--- config.mk ---
export PLATFORM = ihp-sg13g2
export DESIGN_NAME = fetch_unit
export DESIGN_NICKNAME = d
export VERILOG_FILES = /design/src/rtl/fetch_unit.sv
export SDC_FILE = /design/constraint.sdc
export NUM_CORES = 1
export LEC_CHECK = 0
export ABC_AREA = 1
export BUFFER_PORTS_ARGS = -buffer_cell sg13g2_buf_2
export CAP_MARGIN = 15
export CORE_ASPECT_RATIO = 1.5
export CORE_MARGIN = 24
export CORE_UTILIZATION = 51
export CTS_BUF_LIST = sg13g2_buf_8
export DETAILED_ROUTE_END_ITERATION = 6
export PLACE_DENSITY = 0.95
export SKIP_CTS_REPAIR_TIMING = 1
export SLEW_MARGIN = 20
export SYNTH_ARGS = -nofsm -noshare
export SYNTH_HDL_FRONTEND = slang
export SYNTH_SLANG_ARGS = --single-unit
--- constraint.sdc ---
create_clock -name CLK -period 5 [get_ports CLK]
set_clock_uncertainty 0.2 [all_clocks]
set_input_delay 1.5 -clock CLK [delete_from_list [all_inputs] [get_ports CLK]]
set_output_delay 1.5 -clock CLK [all_outputs]
set_load 0.05 [all_outputs]
--- src/rtl/fetch_unit.sv ---
// -----------------------------------------------------------------------------
// fetch_unit
//
// Instruction-fetch stage sitting directly in front of the IF/ID latch. It
// owns the program counter, issues the instruction-memory read, and presents
// pc / pc+4 / next-pc / fetched word to IF/ID with a qualified capture strobe
// and a flush request. Redirects (branch/jump) and halt coming from later
// stages are handled even while an imem access is still outstanding.
//
// Parameters
//   PC_INIT       reset value of the program counter (low 2 bits cleared)
//
// Ports
//   CLK           system clock, rising edge
//   nRST          asynchronous active-low reset
//   ihit          imem response valid this cycle
//   imemload      instruction word returned by imem
//   imemREN       imem read request
//   imemaddr      imem read address (always the current pc)
//   freeze        hazard-unit stall, IF/ID not accepting
//   redirect      later stage requests a PC change
//   redirect_pc   redirect target (low 2 bits ignored)
//   halt          halt instruction resolved downstream
//   pc_o          address of the fetched word
//   pc_p4_o       pc_o + 4 (wraps modulo 2^32)
//   nxt_pc_o      pc value after the next rising edge
//   imem_load_o   fetched word, passed straight through from imemload
//   fetch_valid   IF/ID should capture this cycle
//   flush_o       IF/ID must flush its contents
//
// Optional build macro
//   FETCH_PERF_EN adds fetch_count / bubble_count performance counters.
// -----------------------------------------------------------------------------
module fetch_unit #(
    parameter logic [31:0] PC_INIT = 32'h0000_0000
) (
    input  logic        CLK,
    input  logic        nRST,
    input  logic        ihit,
    input  logic [31:0] imemload,
    output logic        imemREN,
    output logic [31:0] imemaddr,
    input  logic        freeze,
    input  logic        redirect,
    input  logic [31:0] redirect_pc,
    input  logic        halt,
    output logic [31:0] pc_o,
    output logic [31:0] pc_p4_o,
    output logic [31:0] nxt_pc_o,
    output logic [31:0] imem_load_o,
    output logic        fetch_valid,
    output logic        flush_o
`ifdef FETCH_PERF_EN
    ,
    output logic [31:0] fetch_count,
    output logic [31:0] bubble_count
`endif
);

    typedef enum logic [1:0] {
        RUN        = 2'd0,
        REDIR_WAIT = 2'd1,
        DRAIN      = 2'd2,
        HALTED     = 2'd3
    } state_t;

    localparam logic [31:0] PC_RESET = PC_INIT & ~32'h3;

    state_t      state_q, state_d;
    logic [31:0] pc_q, pc_d;
    logic [31:0] tgt_q, tgt_d;

    logic [31:0] pc_p4;
    logic [31:0] redir_tgt;
    logic        fetch_valid_raw;
    logic        flush_raw;

    // Word alignment is enforced here so nothing downstream ever sees an
    // unaligned target.
    assign redir_tgt = redirect_pc & ~32'h3;
    assign pc_p4     = pc_q + 32'd4;

    // -------------------------------------------------------------------------
    // State register
    // -------------------------------------------------------------------------
    always_ff @(posedge CLK or negedge nRST) begin
        if (!nRST) begin
            state_q <= RUN;
            pc_q    <= PC_RESET;
            tgt_q   <= 32'h0;
        end else begin
            state_q <= state_d;
            pc_q    <= pc_d;
            tgt_q   <= tgt_d;
        end
    end

    // -------------------------------------------------------------------------
    // Next-state logic
    // -------------------------------------------------------------------------
    always_comb begin
        state_d = state_q;
        pc_d    = pc_q;
        tgt_d   = tgt_q;

        unique case (state_q)
            RUN: begin
                if (halt) begin
                    state_d = ihit ? HALTED : DRAIN;
                end else if (redirect) begin
                    if (ihit) begin
                        pc_d = redir_tgt;
                    end else begin
                        // The access in flight cannot be cancelled; park the
                        // target until its (stale) response comes back.
                        tgt_d   = redir_tgt;
                        state_d = REDIR_WAIT;
                    end
                end else if (ihit && !freeze) begin
                    pc_d = pc_p4;
                end
            end

            REDIR_WAIT: begin
                if (halt) begin
                    state_d = ihit ? HALTED : DRAIN;
                end else begin
                    // Newest redirect wins, including one arriving together
                    // with the hit that retires the stale access.
                    if (redirect) begin
                        tgt_d = redir_tgt;
                    end
                    if (ihit) begin
                        pc_d    = redirect ? redir_tgt : tgt_q;
                        state_d = RUN;
                    end
                end
            end

            DRAIN: begin
                if (ihit) begin
                    state_d = HALTED;
                end
            end

            HALTED: begin
                state_d = HALTED;
            end

            default: begin
                state_d = RUN;
            end
        endcase
    end

    // -------------------------------------------------------------------------
    // Output logic
    // -------------------------------------------------------------------------
    always_comb begin
        imemREN         = 1'b1;
        fetch_valid_raw = 1'b0;
        flush_raw       = 1'b0;

        unique case (state_q)
            RUN: begin
                if (!halt) begin
                    if (redirect) begin
                        flush_raw = 1'b1;
                    end else begin
                        fetch_valid_raw = ihit && !freeze;
                    end
                end
            end

            REDIR_WAIT: begin
                flush_raw = !halt && redirect;
            end

            DRAIN: begin
                imemREN = 1'b1;
            end

            HALTED: begin
                imemREN = 1'b0;
            end

            default: begin
                imemREN = 1'b1;
            end
        endcase
    end

    // While nRST is held low the register outputs already sit at their reset
    // values, but the strobes are combinational from live inputs and must be
    // forced quiet as well.
    assign fetch_valid = fetch_valid_raw && nRST;
    assign flush_o     = flush_raw && nRST;

    assign imemaddr    = pc_q;
    assign pc_o        = pc_q;
    assign pc_p4_o     = pc_p4;
    assign nxt_pc_o    = pc_d;
    assign imem_load_o = imemload;

`ifdef FETCH_PERF_EN
    // -------------------------------------------------------------------------
    // Performance counters
    // -------------------------------------------------------------------------
    logic [31:0] fetch_cnt_q, fetch_cnt_d;
    logic [31:0] bubble_cnt_q, bubble_cnt_d;
    logic        active_state;

    assign active_state = (state_q == RUN) || (state_q == REDIR_WAIT);

    always_comb begin
        fetch_cnt_d  = fetch_cnt_q;
        bubble_cnt_d = bubble_cnt_q;
        if (fetch_valid) begin
            fetch_cnt_d = fetch_cnt_q + 32'd1;
        end
        if (active_state && !fetch_valid) begin
            bubble_cnt_d = bubble_cnt_q + 32'd1;
        end
    end

    always_ff @(posedge CLK or negedge nRST) begin
        if (!nRST) begin
            fetch_cnt_q  <= 32'h0;
            bubble_cnt_q <= 32'h0;
        end else begin
            fetch_cnt_q  <= fetch_cnt_d;
            bubble_cnt_q <= bubble_cnt_d;
        end
    end

    assign fetch_count  = fetch_cnt_q;
    assign bubble_count = bubble_cnt_q;
`endif

endmodule
After elaboration in Yosys (flattened, before gate mapping)
Index checks and enable logic that the tools add are counted.

storage, ports and cells
  bits in registers = 66
  input bits = 70
  logic and storage cells = 53

cells by class
  $add $sub $neg = 1
  equal/unequal tests = 11
  muxes and demuxes = 28
  reductions and logical operators = 10

operator list
  kind                     count
  $mux W32                 11
  $pmux W32 S2             2
  $add A32 B3 Y32 const B  1
  $mux W2                  6
  $ne A2 B2 Y1 const B     5
  $ne A3 B3 Y1 const B     3
  $pmux W2 S4              1
  $mux W1                  7
  $reduce_and A5 Y1        1
  $eq A2 B2 Y1 const B     2
  $logic_and A1 B1 Y1      4
  $reduce_and A4 Y1        1
  $eq A2 B1 Y1 const B     1
  $logic_not A1 Y1         2
  $logic_not A2 Y1         1
  $pmux W1 S2              1
  $reduce_bool A2 Y1       1

Logic depth before layout (Yosys ltp)
Gate-level depths: netlist of run 1.

  depth after elaboration = 6
  depth in mapped cells = 19
  gate-level depth less buffers = 17

Worst setup path before layout of run 1
Ideal clock, no wire load.

  kind = reg2out
  from = register pc_q[2], in the netlist imemaddr[2]
  to = output port nxt_pc_o[29]
  data arrival time = 3,018 ps
  required time = 3,300 ps
  path slack = 282 ps
  stages on the path, launching flop included = 18
  buffers on the path = 2
  cell sequence = dfrbpq_1 buf_8 nand2_2 nor3_2 nand4_1 nor3_2 nand4_1 buf_4 nor3_2 nand4_1 nor3_2 nand4_1 nor3_2 xnor2_1 nor2_1 nor2_1 o21ai_1 o21ai_1

between the ends
  word-level cells in the longest chain between the ends = 5

RTL lines
  item                      RTL line  source
  start: declaration        70        logic [31:0] pc_q, pc_d;
  start signal: assignment  93        pc_q <= pc_d;
  $add A32 B3 Y32           81        assign pc_p4 = pc_q + 32'd4;
  net pc_p4_o[29]           48        output logic [31:0] pc_p4_o,
  $mux W32                  119       end else if (ihit && !freeze) begin
  $mux W32                  110       end else if (redirect) begin
  $mux W32                  108       if (halt) begin
  $pmux W32 S2              106       unique case (state_q)
  end: declaration          49        output logic [31:0] nxt_pc_o,

The timed path passes the listed nets, and every way through them passes these cells.

Worst setup path after layout of run 1
  from = register pc_q[3], in the netlist imemaddr[3]
  to = output port nxt_pc_o[31]

between the ends
  word-level cells in the longest chain between the ends = 5

RTL lines
  item             RTL line
  $add A32 B3 Y32  81
  $mux W32         119
  $mux W32         110
  $mux W32         108
  $pmux W32 S2     106

No other way between the ends.

==> flow_summary.json, run 1 <==
{
  "gp_congestion": 0.541,
  "dp_slack_ns": 0.279,
  "synth-seq-cells": 66,
  "die_area_sq_um": 32300,
  "routed_via_density": 6.21,
  "drv_fanout": 1,
  "synthCells": 685,
  "track_usage_pct": 10.1,
  "fin_ws_ns": 0.233,
  "ys_seq_area_share_pct": 37.0,
  "synth_area_leaders": "dfrbpq_1 (37%), nand2_1 (9.2%), o21ai_1 (8.9%), buf_1 (8.3%), mux2_1 (6.0%)",
  "overflow": 0,
  "finalSetupViolations": 0,
  "htreeDepth": 4,
  "grt_pass1_wl_mm": 35.8,
  "hpwl_mm": 19.2,
  "worst_r2r_path_depth": 22,
  "tapCellCount": 0,
  "synth_area_sq_um": 8740,
  "violations": "max-fanout violations",
  "r2r_end": "imemaddr[31]$_DFF_PN0_",
  "p_leak_nw": 435,
  "total_power_mw": 1.24,
  "crit_start": "imemaddr[3]$_DFF_PN0_",
  "grt_pass1_vias": 5025,
  "arrival_ns": 3.07,
  "io-pin-count": 233,
  "regArea_sq_um": 3240,
  "final_common_cell": "buf_2",
  "maxSlewViolCount": 0,
  "drive_gt1_share_pct": 23.5,
  "syn_avg_cell_area_sq_um": 12.8,
  "cts_buffers": 17,
  "fmax_mhz": 210,
  "clockBufferDepth": 2,
  "start_util_pct": 52.9,
  "final_cell_mix": "buf_2 (172), nand2_1 (111), o21ai_1 (86)",
  "crit_type": "reg -> out",
  "cts_tree": "built",
  "required_ns": 3.30,
  "multi_input_comb_area_sq_um": 4390,
  "worstPathMaxFanout": 6,
  "ff2ff_setup_slack_ns": 1.99,
  "power_density_nw_per_um2": 119,
  "status": "finished, violations left",
  "max-slew-margin-rel_pct": 85.0,
  "clk_pin_slew_ns": 0.03,
  "ys_types": 26,
  "hold_violations": 0,
  "r2r_start": "imemaddr[3]$_DFF_PN0_",
  "cp-end-kind": "output pin",
  "yosys_warnings": 1,
  "layout.nets": 909,
  "max_slew.worst_pin.slew_ns": 0.376,
  "hold_class": "reg -> reg",
  "die_h_microns": 208,
  "post_drt_wl_per_cell_microns": 28.3,
  "vias": 5283,
  "grt_max_degree": 17,
  "cts.sinks": 66,
  "final_antenna_net_count": 0,
  "antenna_found_initial": 0,
  "synthDominantCellAreaShare_pct": 37.0,
  "syn_nets": 755,
  "drc": 0,
  "syn_to_final_growth_pct": 19.5,
  "min_period_ns": 4.77,
  "synth_top_area_cell": "dfrbpq_1",
  "ir_worst_vdd_mv": 2.16,
  "critPathLaunchType": "flip-flop",
  "cp-endpoint": "nxt_pc_o[31]",
  "cts_root_buf": "buf_8",
  "rows": 41,
  "drt_pass1_iterations": 5,
  "clkLatencyLatePin_ns": 0.23,
  "port_buffers": 166,
  "routed_wl_mm": 24.1,
  "fp.coreArea_sq_um": 16500,
  "drtIter0Drc": 476,
  "nFillCells": 906,
  "die_width_microns": 155,
  "holdWs_ns": 0.0760,
  "fin_crit_sh_pct": 95.3,
  "diodes": 0,
  "maxCapViolCount": 0
}
[how the worst min path moves through the flow]
stage	from	endpoint	slack, ns	cells after the start
2_1_floorplan	tgt_q[0]$_DFFE_PN0P_	tgt_q[0]$_DFFE_PN0P_	0.06	1
3_3_place_gp	tgt_q[0]$_DFFE_PN0P_	tgt_q[0]$_DFFE_PN0P_	0.07	1
3_5_place_dp	tgt_q[1]$_DFFE_PN0P_	tgt_q[1]$_DFFE_PN0P_	0.07	1
4_1_cts	tgt_q[1]$_DFFE_PN0P_	tgt_q[1]$_DFFE_PN0P_	0.08	1
5_1_grt	tgt_q[1]$_DFFE_PN0P_	tgt_q[1]$_DFFE_PN0P_	0.08	1
6_report	tgt_q[1]$_DFFE_PN0P_	tgt_q[1]$_DFFE_PN0P_	0.08	1
[power breakdown]
part | internal [mW] | switching, mW | total (mW)
Combinational | 0.0373 | 0.0839 | 0.121
Clock | 0.255 | 0.162 | 0.417
Sequential | 0.698 | 0.00656 | 0.705
[registers in the layout (all words and copies together), names as in the netlist]
name / cells
imemaddr: 32
tgt_q: 32
state_q: 2
[critical path, cell delays in order, from the launching register on]
cell and delay, ns:
dfrbpq_1 0.24, nand2_2 0.11, nor3_2 0.16, nand4_1 0.12, buf_1 0.14, nor3_2 0.16, nand4_1 0.14, buf_2 0.12
nor3_2 0.14, nand4_1 0.14, buf_2 0.11, nor3_2 0.13, nand4_1 0.14, buf_2 0.12, nor3_2 0.15, buf_1 0.12
nand3_1 0.07, nand2_1 0.06, nand3_1 0.07, nand2_1 0.05, nand2_1 0.05, nand2_1 0.04, nand2_1 0.09, buf_2 0.16
[metrics by stage]
stage,setup TNS (ns),area [sq um],instances,util (%)
2_1_floorplan,0,8740,685,-
3_3_place_gp,0,9870,809,59.8
3_5_place_dp,0,9870,809,59.8
4_1_cts,0,10400,840,62.7
5_1_grt,-0.0452,10400,851,63.2
6_report,0,10400,851,63.2
[kinds of logic (layout without fill, tap and decap cells)]
| family | after synthesis | count (layout) | share of synthesized area, % |
|---|---|---|---|
| multiplexers | 29 | 29 | 6.02 |
| flip-flops | 66 | 66 | 37.0 |
| buffers and inverters | 156 | 322 | 12.8 |
| XOR/XNOR | 18 | 18 | 2.99 |
| AND/OR/NAND/NOR | 241 | 241 | 22.0 |
| AO/OA/AOI/OAI | 175 | 175 | 19.3 |
[synth_stat cells (all sizes together)]
master       count
o21ai           86
a22oi           33
nand2b           7
dfrbpq          66
a21oi           47
buf            108
xnor2           17
and2             3
nand3           24
inv             47
nand2          115
mux2            29
xor2             1
nand4            6
nor2            70
nor3             7
nor2b            9
a221oi           2
dlygate4sd2      1
a21o             7
[cell type report]
cell class	instances	share of cell area, %
Clock buffer	17	3.84
Clock inverter	14	0.730
Inverter	47	2.45
Multi-Input combinational cell	463	42.0
Sequential cell	66	31.0
Timing Repair Buffer	244	20.0
[routing by layer]
metal	wire, microns	track usage [%]	up-vias
Metal1	-	-	2593
Metal2	12300	26.6	2410
Metal3	10100	14.6	274
Metal4	1590	0.458	6
Metal5	32	0	-
(Power assumes the default switching activity.)
==> run 2, diff against run 1 <==
==> constraint.sdc (replaced) <==
create_clock -name CLK -period 5 [get_ports CLK]
set_clock_uncertainty 0.2 [all_clocks]
set_input_delay 0.25 -clock CLK [delete_from_list [all_inputs] [get_ports CLK]]
set_output_delay 0.25 -clock CLK [all_outputs]
set_load 0.05 [all_outputs]
==> run 2 against run 1 <==
- the run still ends with max-fanout violations unresolved
- sequential power about the same
- register-to-register slack got worse by 0.58 ns
- critical path depth decreased by 6
- sequential cell count unchanged
- final cell count decreased by 1.8%
- setup slack improved by 0.66 ns
- utilization decreased by 0.35 points
- largest power group unchanged
- highest routed layer unchanged
==> flow_summary.json, run 2 (synthesis gave the netlist of run 1 again) <==
{
  "fmax_mhz": 244,
  "maxCapViolCount": 0,
  "fp.coreArea_sq_um": 16500,
  "hpwl_mm": 18.9,
  "grt_pass1_vias": 4914,
  "cts_buffers": 17,
  "violations": "max-fanout violations",
  "drc": 0,
  "ff2ff_setup_slack_ns": 1.41,
  "r2r_start": "imemaddr[2]$_DFF_PN0_",
  "worst_r2r_path_depth": 16,
  "dp_slack_ns": 1.21,
  "tapCellCount": 0,
  "hold_class": "in -> reg",
  "final_cell_mix": "buf_2 (166), nand2_1 (111), o21ai_1 (86)",
  "status": "finished, violations left",
  "clk_pin_slew_ns": 0.03,
  "critPathLaunchType": "flip-flop",
  "whs_path_depth": 2,
  "worstPathMaxFanout": 8,
  "drv_fanout": 1,
  "die_width_microns": 155,
  "ir_worst_vdd_mv": 2.94,
  "holdWs_ns": 0.0208,
  "grt_max_degree": 17,
  "instances_no_fill": 836,
  "clkLatencyLatePin_ns": 0.23,
  "drt_pass1_iterations": 5,
  "port_buffers": 166,
  "routed_via_density": 6.23,
  "max-slew-margin-rel_pct": 84.6,
  "drive_gt1_share_pct": 23.1,
  "htreeDepth": 4,
  "maxSlewViolCount": 0,
  "cts_root_buf": "buf_8",
  "arrival_ns": 3.65,
  "grt_pass1_wl_mm": 34.9,
  "die_area_sq_um": 32300,
  "fin_ws_ns": 0.897,
  "cts_tree": "built",
  "track_usage_pct": 9.81,
  "gp_congestion": 0.550,
  "place_area_sq_um": 9790,
  "clockBufferDepth": 2,
  "tns_ns": 0,
  "r2r_end": "imemaddr[30]$_DFF_PN0_",
  "vias": 5211,
  "diodes": 0,
  "die_h_microns": 208,
  "min_to": "tgt_q[7]$_DFFE_PN0P_",
  "hold_violations": 0,
  "hold_start": "redirect_pc[7]",
  "min_period_ns": 4.10,
  "rows": 41,
  "final_area_sq_um": 10400,
  "rsz0062_at_grt": "false",
  "drtIter0Drc": 531,
  "final_antenna_net_count": 0,
  "nFillCells": 898,
  "overflow": 0,
  "syn_to_final_growth_pct": 18.8,
  "power_density_nw_per_um2": 120,
  "utilization_pct": 62.9,
  "total_power_mw": 1.24,
  "layout.nets": 894,
  "required_ns": 4.55,
  "start_util_pct": 52.9,
  "cp-end-kind": "output pin",
  "cts.sinks": 66,
  "final_common_cell": "buf_2",
  "fin_crit_sh_pct": 82.1,
  "post_drt_wl_per_cell_microns": 28.4,
  "placed_cells": 798,
  "io-pin-count": 233,
  "finalSetupViolations": 0,
  "p_leak_nw": 440,
  "max_slew.worst_pin.slew_ns": 0.386,
  "crit_type": "reg -> out",
  "antenna_found_initial": 0,
  "routed_wl_mm": 23.7
}
[run 2: cell count changes in the layout (fill, tap and decap cells not counted), sizes merged]
| cell | change |
|---|---|
| dlygate4sd3 | +7 |
| buf | -22 |
[run 2: critical path, cell delays in order (launching register included)]
cell and delay, ns:
dfrbpq_1 0.27, nand2_2 0.13, nor3_2 0.18, nand4_1 0.31, nor3_2 0.20, nand4_1 0.36
nor3_2 0.22, nand4_1 0.32, nor3_2 0.27, nand4_1 0.29, nor3_2 0.24, nand2_2 0.08
xnor2_1 0.12, o21ai_1 0.12, nand2b_2 0.06, nand2_2 0.04, nand2_2 0.06, buf_2 0.15
[run 2: worst max-delay path by stage]
stage	startpoint	endpoint	slack, ns	cells after the start
3_5_place_dp	imemaddr[2]$_DFF_PN0_	nxt_pc_o[30]	1.21	17
6_report	imemaddr[2]$_DFF_PN0_	nxt_pc_o[30]	0.90	17
5_1_grt	imemaddr[2]$_DFF_PN0_	nxt_pc_o[29]	0.55	16
3_3_place_gp	imemaddr[2]$_DFF_PN0_	nxt_pc_o[30]	1.33	17
4_1_cts	imemaddr[2]$_DFF_PN0_	nxt_pc_o[30]	0.94	17
2_1_floorplan	imemaddr[2]$_DFF_PN0_	imemaddr[29]$_DFF_PN0_	1.50	17
[run 2: cell type report]
| class | instances | area (sq um) | share of cell area [%] |
|---|---|---|---|
| multi-input combinational | 463 | 4390 | 42.3 |
| sequential | 66 | 3230 | 31.1 |
| timing repair buffer | 229 | 2030 | 19.5 |
| clock buffer | 17 | 401 | 3.86 |
| inverter | 47 | 256 | 2.46 |
| clock inverter | 14 | 76.2 | 0.734 |
[run 2: report_power, final]
part / switching [mW] / internal [mW]
combinational: 0.0832 / 0.0387
sequential: 0.00660 / 0.698
clock: 0.161 / 0.255
total: 0.251 / 0.992
[run 2: layer usage]
layer   vias up  wire length (microns)  GRT usage [%]
Metal1     2573                      -              -
Metal2     2340                  12000           26.1
Metal3      294                  10000           14.3
Metal4        4                   1690          0.315
Metal5        -                      3              0
==> run 3, diff against run 2 <==
--- a/config.mk
+++ b/config.mk
@@ -5,15 +5,15 @@
 export SDC_FILE = /design/constraint.sdc
 export NUM_CORES = 1
 export LEC_CHECK = 0
-export ABC_AREA = 1
+export ABC_AREA = 0
 export BUFFER_PORTS_ARGS = -buffer_cell sg13g2_buf_2
 export CAP_MARGIN = 15
 export CORE_ASPECT_RATIO = 1.5
 export CORE_MARGIN = 24
-export CORE_UTILIZATION = 51
+export CORE_UTILIZATION = 47
 export CTS_BUF_LIST = sg13g2_buf_8
 export DETAILED_ROUTE_END_ITERATION = 6
-export PLACE_DENSITY = 0.95
+export PLACE_DENSITY = 0.91
 export SKIP_CTS_REPAIR_TIMING = 1
 export SLEW_MARGIN = 20
 export SYNTH_ARGS = -nofsm -noshare
==> constraint.sdc (replaced) <==
create_clock -name CLK -period 3.4 [get_ports CLK]
set_clock_uncertainty 0.2 [all_clocks]
set_input_delay 0.17 -clock CLK [delete_from_list [all_inputs] [get_ports CLK]]
set_output_delay 0.17 -clock CLK [all_outputs]
set_load 0.05 [all_outputs]
==> run 3 against run 2 <==
- the run still ends with max-fanout violations unresolved
- wire length rose by 6.2%
- count of clock-buffer cells in the layout did not move
- utilization fell by 5.6 points
- register-to-register slack got worse by 0.21 ns
- setup slack got worse by 0.13 ns
- sequential power rose by 63%
- sequential share of layout area fell by 1.3 points
- highest routed layer unchanged
==> flow_summary.json, run 3 <==
{
  "grt_pass1_vias": 4895,
  "drive_gt1_share_pct": 24.2,
  "total_power_mw": 2.29,
  "power_density_nw_per_um2": 211,
  "vias": 5320,
  "fin_ws_ns": 0.765,
  "routed_via_density": 6.80,
  "maxCapViolCount": 0,
  "worstPathMaxFanout": 7,
  "synth_area_sq_um": 9200,
  "rows": 44,
  "clkLatencyLatePin_ns": 0.23,
  "diodes": 0,
  "final_cell_mix": "buf_2 (166), buf_1 (68), dfrbpq_1 (66)",
  "overflow": 0,
  "syn_to_final_growth_pct": 17.9,
  "drc": 0,
  "ys_dominant_reg_cell": "dfrbpq_1",
  "final_common_cell": "buf_2",
  "drv_fanout": 1,
  "clockBufferDepth": 2,
  "arrival_ns": 2.27,
  "cts_buffers": 17,
  "wl_metal4_mm": 2.13,
  "metal3_length_mm": 10.4,
  "synthTopCellsByCount": "buf_1 (91), dfrbpq_1 (66), mux2_1 (46), o21ai_1 (42)",
  "fp.coreArea_sq_um": 18900,
  "tns_ns": 0,
  "yosys_warnings": 1,
  "dp_slack_ns": 1.05,
  "die_h_microns": 219,
  "ys_types": 34,
  "synth.most_common_cell": "buf_1",
  "cp-end-kind": "output pin",
  "maxSlewViolCount": 0,
  "antenna_found_initial": 0,
  "die_area_sq_um": 35600,
  "min_period_ns": 2.64,
  "crit_type": "reg -> out",
  "fmax_mhz": 379,
  "grt_max_degree": 17,
  "synth-seq-cells": 66,
  "port_buffers": 166,
  "syn_nets": 690,
  "ir_worst_vdd_mv": 2.76,
  "final_antenna_net_count": 0,
  "cts.sinks": 66,
  "layout.nets": 840,
  "finalSetupViolations": 0,
  "hold_class": "in -> reg",
  "track_usage_pct": 9.20,
  "synth_area_leaders": "dfrbpq_1 (35%), mux2_1 (9.1%), buf_1 (7.2%), a22oi_1 (4.5%), xnor2_1 (4.4%)",
  "critPathLaunchType": "flip-flop",
  "grt_pass1_wl_mm": 35.9,
  "drt_pass1_iterations": 5,
  "die_width_microns": 162,
  "hpwl_mm": 19.9,
  "wl_metal2_mm": 12.7,
  "synthCells": 620,
  "tapCellCount": 0,
  "routed_wl_mm": 25.2,
  "io-pin-count": 233,
  "post_drt_wl_per_cell_microns": 32.2,
  "start_util_pct": 48.6,
  "htreeDepth": 4,
  "p_leak_nw": 584,
  "clk_pin_slew_ns": 0.03,
  "status": "finished, violations left",
  "rsz0062_at_grt": "false",
  "violations": "max-fanout violations",
  "cts_tree": "built",
  "max_slew.worst_pin.slew_ns": 0.535,
  "drtIter0Drc": 453,
  "max-slew-margin-rel_pct": 78.7,
  "cts_root_buf": "buf_8",
  "synth_top_area_cell": "dfrbpq_1",
  "fin_crit_sh_pct": 77.5,
  "syn_avg_cell_area_sq_um": 14.8,
  "required_ns": 3.03,
  "synthDominantCellAreaShare_pct": 35.2,
  "hold_violations": 0,
  "gp_congestion": 0.560,
  "ys_seq_area_share_pct": 35.2
}
run 3: layout make-up:
cell class	instances	area [sq um]
clock inverters	14	76.2
clock buffers	17	401
fillers	984	8080
repair buffers	266	2520
flip-flops and latches	66	3230
inverters	17	92.5
multi-input cells	402	4510
run 3: power breakdown:
part	total (mW)	internal (mW)	switching [mW]
clock network	0.612	0.376	0.236
logic	0.526	0.167	0.359
registers	1.15	1.12	0.0369
run 3: layer usage:
layer | part of all wire [%] | global-route usage (%)
Metal4 | 8.4 | 0.645
Metal5 | 0.17 | 0
Metal3 | 41 | 13.5
Metal2 | 50 | 23.8
run 3: cell families after synthesis:
kind of cell | synth area share (%)
AND/OR/NAND/NOR | 20.6
buffers and inverters | 15.7
AO/OA/AOI/OAI | 13.5
flip-flops | 35.2
multiplexers | 9.08
XOR/XNOR | 5.84
run 3: final timing paths:
path                                  startpoint  cells after the start  slack, ns                      to
min                                         ihit                      3       0.03  state_q[0]$_DFFE_PN0P_
min in group asynchronous                   nRST                      2       0.33    tgt_q[7]$_DFFE_PN0P_
min reg2reg                 tgt_q[1]$_DFFE_PN0P_                      1       0.08    tgt_q[1]$_DFFE_PN0P_
max in group asynchronous                   nRST                      5       1.89   tgt_q[21]$_DFFE_PN0P_
max reg2reg                imemaddr[2]$_DFF_PN0_                      7       1.20  imemaddr[28]$_DFF_PN0_
max                        imemaddr[2]$_DFF_PN0_                      8       0.76             pc_p4_o[26]
run 3: worst max-delay path: stages, from the launching register on:
cell and delay, ns:
dfrbpq_1 0.24, buf_1 0.17, and4_1 0.27, nand2b_1 0.23, nor3_1 0.38, buf_1 0.24
nand4_1 0.20, xnor2_1 0.13, buf_2 0.18
run 3: per-stage QoR:
| step | area, sq um | std cells | util, % | hold WS, ns |
|---|---|---|---|---|
| 3_5_place_dp | 9840 | 719 | 52.0 | 0.0726 |
| 3_3_place_gp | 9840 | 719 | 52.0 | 0.0644 |
| 4_1_cts | 10300 | 750 | 54.5 | -0.0739 |
| 2_1_floorplan | 9200 | 620 | - | 0.0549 |
| 5_1_grt | 10800 | 782 | 57.3 | 0.0614 |
| 6_report | 10800 | 782 | 57.3 | 0.0307 |
